`src/rtl/la_ioring_cfg.sv`:
```
// Serial configuration master for the IO ring: a per-pad config bank that is
// shifted out MSB-first (last pad first) on sdata/sclk, then latched with supdate.

module la_ioring_cfg_pad #(
    parameter int               CFGW        = 8,
    parameter logic [CFGW-1:0]  CFG_DEFAULT = '0
) (
    input  logic            clk,
    input  logic            nreset,
    input  logic            we,
    input  logic [CFGW-1:0] d,
    output logic [CFGW-1:0] q
);
    always_ff @(posedge clk) begin
        if (!nreset)  q <= CFG_DEFAULT;
        else if (we)  q <= d;
    end
endmodule

module la_ioring_cfg #(
    parameter int               NPADS       = 16,
    parameter int               CFGW        = 8,
    parameter int               RINGW       = 8,
    parameter logic [CFGW-1:0]  CFG_DEFAULT = '0,
    localparam int              AW          = (NPADS > 1) ? $clog2(NPADS) : 1
) (
    input  logic             clk,
    input  logic             nreset,
    input  logic             wr_en,
    input  logic [AW-1:0]    wr_addr,
    input  logic [CFGW-1:0]  wr_data,
    output logic             wr_err,
    input  logic             start,
    output logic             busy,
    output logic             done,
    output logic [RINGW-1:0] ioring
);
    localparam int N  = NPADS * CFGW;
    localparam int CW = $clog2(N + 1);
    localparam logic [N-1:0] MSB1 = N'(1) << (N - 1);

    typedef enum logic [1:0] {IDLE, SHIFT_LO, SHIFT_HI, UPDATE} state_t;

    state_t                       state, state_nxt;
    logic [CW-1:0]                cnt, cnt_nxt;
    logic [NPADS-1:0][CFGW-1:0]   bank, bank_nxt;
    logic [NPADS-1:0]             we;
    logic                         wr_ok, wr_bad;
    logic [N-1:0]                 flat_nxt, sel;
    logic                         sdata, sclk, supd;
    logic                         sdata_d, sclk_d, supd_d, busy_d, done_d;

    assign wr_ok  = wr_en && (state == IDLE) && (int'(wr_addr) < NPADS);
    assign wr_bad = wr_en && !wr_ok;

    // bank_nxt lets a write issued together with start land in the first bit
    for (genvar i = 0; i < NPADS; i++) begin : g_pad
        assign we[i]       = wr_ok && (wr_addr == AW'(i));
        assign bank_nxt[i] = we[i] ? wr_data : bank[i];

        la_ioring_cfg_pad #(.CFGW(CFGW), .CFG_DEFAULT(CFG_DEFAULT)) u_pad (
            .clk    (clk),
            .nreset (nreset),
            .we     (we[i]),
            .d      (wr_data),
            .q      (bank[i])
        );
    end

    assign flat_nxt = bank_nxt;
    assign sel      = MSB1 >> cnt_nxt;

    always_ff @(posedge clk) begin
        if (!nreset) begin
            state <= IDLE;
            cnt   <= '0;
        end else begin
            state <= state_nxt;
            cnt   <= cnt_nxt;
        end
    end

    always_comb begin
        state_nxt = state;
        cnt_nxt   = cnt;
        case (state)
            IDLE: if (start) begin
                state_nxt = SHIFT_LO;
                cnt_nxt   = '0;
            end
            SHIFT_LO: state_nxt = SHIFT_HI;
            SHIFT_HI: begin
                if (cnt == CW'(N - 1)) begin
                    state_nxt = UPDATE;
                end else begin
                    state_nxt = SHIFT_LO;
                    cnt_nxt   = cnt + CW'(1);
                end
            end
            UPDATE:   state_nxt = IDLE;
            default:  state_nxt = IDLE;
        endcase
    end

    // Outputs are decoded from the next state and registered
    always_comb begin
        busy_d  = (state_nxt != IDLE);
        sclk_d  = (state_nxt == SHIFT_HI);
        supd_d  = (state_nxt == UPDATE);
        done_d  = (state == UPDATE);
        sdata_d = 1'b0;
        if (state_nxt == SHIFT_LO || state_nxt == SHIFT_HI)
            sdata_d = |(flat_nxt & sel);
    end

    always_ff @(posedge clk) begin
        if (!nreset) begin
            sdata  <= 1'b0;
            sclk   <= 1'b0;
            supd   <= 1'b0;
            busy   <= 1'b0;
            done   <= 1'b0;
            wr_err <= 1'b0;
        end else begin
            sdata  <= sdata_d;
            sclk   <= sclk_d;
            supd   <= supd_d;
            busy   <= busy_d;
            done   <= done_d;
            wr_err <= wr_bad;
        end
    end

    always_comb begin
        ioring    = '0;
        ioring[0] = sdata;
        ioring[1] = sclk;
        ioring[2] = supd;
    end
endmodule

```
`config.mk`:
```
export PLATFORM = asap7
export DESIGN_NAME = la_ioring_cfg
export DESIGN_NICKNAME = d
export VERILOG_FILES = /design/src/rtl/la_ioring_cfg.sv
export SDC_FILE = /design/constraint.sdc
export NUM_CORES = 1
export LEC_CHECK = 0
export CORE_UTILIZATION = 45
export CORNER = BC
export CTS_BUF_LIST = BUFx4_ASAP7_75t_R
export DETAILED_ROUTE_END_ITERATION = 8
export DONT_BUFFER_PORTS = 1
export GPL_ROUTABILITY_DRIVEN = 0
export GPL_TIMING_DRIVEN = 0
export SLEW_MARGIN = 30
export SYNTH_ARGS = -nofsm -noshare
export SYNTH_HDL_FRONTEND = slang
export SYNTH_SLANG_ARGS = --single-unit
```
`constraint.sdc`:
```
# times in ps, capacitances in fF
create_clock -name clk -period 390 [get_ports clk]
set_input_delay 58.5 -clock clk [delete_from_list [all_inputs] [get_ports clk]]
set_output_delay 58.5 -clock clk [all_outputs]
set_load 10 [all_outputs]
```
==> flow_summary.rst <==
.. list-table::
   :header-rows: 1

   * - Metric
     - Value
   * - Crit share post-route
     - 94.9%
   * - Die outline height
     - 17.8 um
   * - Hold Vio Cnt, Final
     - 0
   * - Category of the most critical setup path
     - flop to flop
   * - Post-Syn Area
     - ~110 um^2
   * - Deepest level of the CTS H-tree
     - 4
   * - Number of nets in the layout
     - 943
   * - Worst slew margin relative to its limit
     - between 70% and 80%
   * - DR iter-0 viols
     - 203
   * - Endpoint arrival time on the critical path
     - 425 ps
   * - Port buffer count
     - 0
   * - Wire length on M2
     - 1.30 mm
   * - Measured slew at the worst slew-check pin
     - roughly 65 ps
   * - CTS buffer count
     - 17
   * - Biggest area contributors in the synthesized netlist
     - DFFHQNx1 37%, AND2x2 11%, AO21x1 8.4%
   * - Vias per std cell
     - 8.17
   * - Number of warnings issued by yosys
     - 1
   * - Setup TNS
     - 0 ps
   * - Cell at the root of the clock tree
     - BUFx4
   * - Final clock skew
     - 5.08 ps
   * - Synth async-reset ratio
     - 0%
   * - Remaining global-route overflow
     - 0
   * - Worst path bufs/invs
     - 2
   * - CP peak stage delay
     - between 50 and 60 ps
   * - Worst Hold Path Cells
     - 1
   * - Antenna diodes
     - 0
   * - Clock tree from TritonCTS
     - built
   * - Critical Path Stages
     - 11
   * - Unique masters post-synth
     - 36
   * - Clock Path Buffers
     - 2
   * - Maximum number of pins on one net before global-route repair
     - 17
   * - Reg2reg path depth
     - 11
   * - Unrepaired setup endpoints after global routing
     - no
   * - Data required, critical path
     - 445 ps
   * - Routed length per placed instance
     - 2.99 um
   * - Run status
     - finished, final reports clean
   * - Layout cell share with drive strength beyond 1
     - around two fifths
   * - Drc violations
     - 0
   * - Starting Density
     - 45.5%
   * - Core region area
     - 246 um^2
   * - Die boundary width
     - 17.8 um
   * - Vias in the first global route
     - 7185
   * - Primary FF master, synth
     - DFFHQNx1
   * - Top-level I/O count
     - 27
   * - Clock net sink count
     - 144
   * - TritonRoute pass-1 iters
     - 4
   * - Leakage Power
     - 0.0841 uW
   * - Gate count of the mapped netlist
     - 902
   * - Power density over the cells
     - between 8000 and 9000 nW/um^2
   * - Top cell type's share of synthesized area
     - 37.5%
   * - Final min period
     - 370 ps
   * - CP Capture Type
     - flop
   * - Kind of cell adding the most delay to the critical path
     - simple AND/OR/NAND/NOR gates
   * - Worst-path cell with the longest stage delay
     - DFFHQNx1
   * - Detail Route Antenna Nets
     - 0
   * - Later-pin clock latency in the skew report
     - 58 ps
   * - M4 wirelength from detailed routing
     - 305 um
   * - Overall Global Routing Usage
     - 11.8%
   * - Number of synthesized register bits
     - 144
   * - Cells along the critical path
     - BUFx2 > AND4x1 > AO21x1 > NOR2x1 > BUFx2 > AND2x2 > AO33x2 > AO21x1 > OR4x1 > OR5x1 > OA211x2
   * - Library cell occupying the most area in the post-synthesis netlist
     - DFFHQNx1
   * - Setup violation total in the final timing report
     - 0
   * - Mean instance size in the synthesized netlist
     - approximately 0.12 um^2
   * - Drt total wl
     - around 3.2 mm
   * - Final HPWL from detailed placement
     - 2.31 mm
   * - Clock-pin slew of the registers on the worst-case setup and hold paths
     - 23 ps
   * - Share of the yosys chip area belonging to registers
     - between 30% and 40%
   * - Achievable Freq
     - 2700 MHz
   * - Highest ir drop seen on vdd
     - about 0.0027 V
   * - Overall die area
     - 316 um^2
   * - Critical Path Start Type
     - flop
   * - Critical path peak fanout
     - 10
   * - Slew Viols, Final
     - 0
   * - Total design power
     - 1050 uW
   * - Number of rows created at floorplan
     - 58
   * - Worst Hold Class
     - input pin to flop
   * - Max-cap viol count
     - 0
   * - Total via count in the routed design
     - around 8600
   * - Area delta synth->final
     - 6.53%
   * - First-pass GRT wire length
     - 4.48 mm
   * - M3 routed WL
     - 1.50 mm
-- worst register-to-register path: cells and delay by family (launching register included) --
kind	cells	stage delay, ps
buffers and inverters	2	64
DFF	1	52
AOI/OAI and AO/OA	4	100
and+or+nand+nor	5	151
-- Yosys cell counts, types with 3 or more instances --
cell type and n:
AND2x2 146, AND3x1 51, AOI21x1 5, OR5x1 11, AO31x2 3, OR3x1 7
AND4x1 33, OR2x2 6, AO21x1 108, OA211x2 24, AO221x1 4, OA21x2 48
DFFHQNx1 144, BUFx2 78, INVx1 19, AO33x2 3, NAND2x1 49, OR4x1 21
AND5x1 3, AO32x1 17, BUFx3 7, NOR2x1 89, AO22x1 8
-- metal layers --
metal | track usage [%] | share of wire [%]
M6 | 0 | 0.063
M2 | 29.6 | 41
M3 | 23.1 | 47
M5 | 2.22 | 1.8
M7 | 0 | 0
M4 | 2.89 | 9.7
-- kinds of logic (layout without fill, tap and decap cells) --
family | after synthesis | count (layout) | synth area share, %
AOI/OAI and AO/OA | 224 | 224 | 20.7
buffers and inverters | 107 | 141 | 6.68
DFF | 144 | 144 | 37.5
other | 1 | 5 | 0.0390
and+or+nand+nor | 426 | 426 | 35.1
-- sequential cells by signal (all words and copies together), names as in the netlist --
register       flops
cnt                8
supd               1
state              2
done               1
sdata              1
wr_err             1
sclk               1
g_pad.u_pad.q    128
busy               1
-- cell usage in the layout, fill, tap and decap left out, drive strengths merged --
cell and n:
AOI21 5, BUF 107, OR4 21, OA31 2
OR3 8, AO21 108, AO32 17, AND4 34
AND2 147, NAND2 49, OR2 6, AOI221 1
OR5 11, AO22 8, DFFHQN 144, AO33 3
AO221 4, NOR2 89, AND5 5, OA211 24
AO31 3, TIELO 5, OA21 48, AND3 52
NAND3 2, CKINVDC 2, OAI21 1, NOR3 2
INV 32
-- layout make-up --
class	count	area, um^2
Buffer	87	6.59
Inverter	20	0.889
Fill cell	1369	127
Timing Repair Buffer	2	0.146
Clock buffer	18	1.84
Tie cell	5	0.219
Clock inverter	14	1.78
Tap cell	116	3.38
Sequential cell	144	42.0
Multi-Input combinational cell	650	62.5
-- worst paths after layout --
check                        from                   end  slack [ps]
min                         wr_en                wr_err           8
max                      state[0]                 sdata          20
min reg2reg  g_pad[10].u_pad.q[7]  g_pad[10].u_pad.q[7]          45
max reg2reg              state[0]                 sdata          20
-- through the flow --
| stage | setup slack (ps) | util [%] | hold WS, ps | std cells | instance area [um^2] |
|---|---|---|---|---|---|
| finish | 19.8 | 48.5 | 8.37 | 1056 | 119 |
| global route | 13.3 | 48.5 | 3.98 | 1056 | 119 |
| CTS | 25.2 | 48.5 | 0.638 | 1055 | 119 |
| detailed placement | 24.8 | 47.0 | 44.8 | 1022 | 116 |
| global placement | 24.8 | 47.0 | 43.4 | 1022 | 116 |
| floorplan | 53.1 | - | 42.6 | 906 | 112 |
-- power breakdown --
part | total (uW) | internal (uW) | switching [uW]
combinational | 97.1 | 35.4 | 61.7
sequential | 569 | 565 | 3.74
clock | 380 | 136 | 244
total | 1050 | 737 | 309
-- what timing repair did --
item                                   4_1_cts  5_1_grt
setup endpoints to repair                    0        0
hold buffers                                 1        1
resized for setup                            0        0
setup buffers                                0        0
endpoints found under the hold margin        1        1
(Power assumes the default switching activity.)
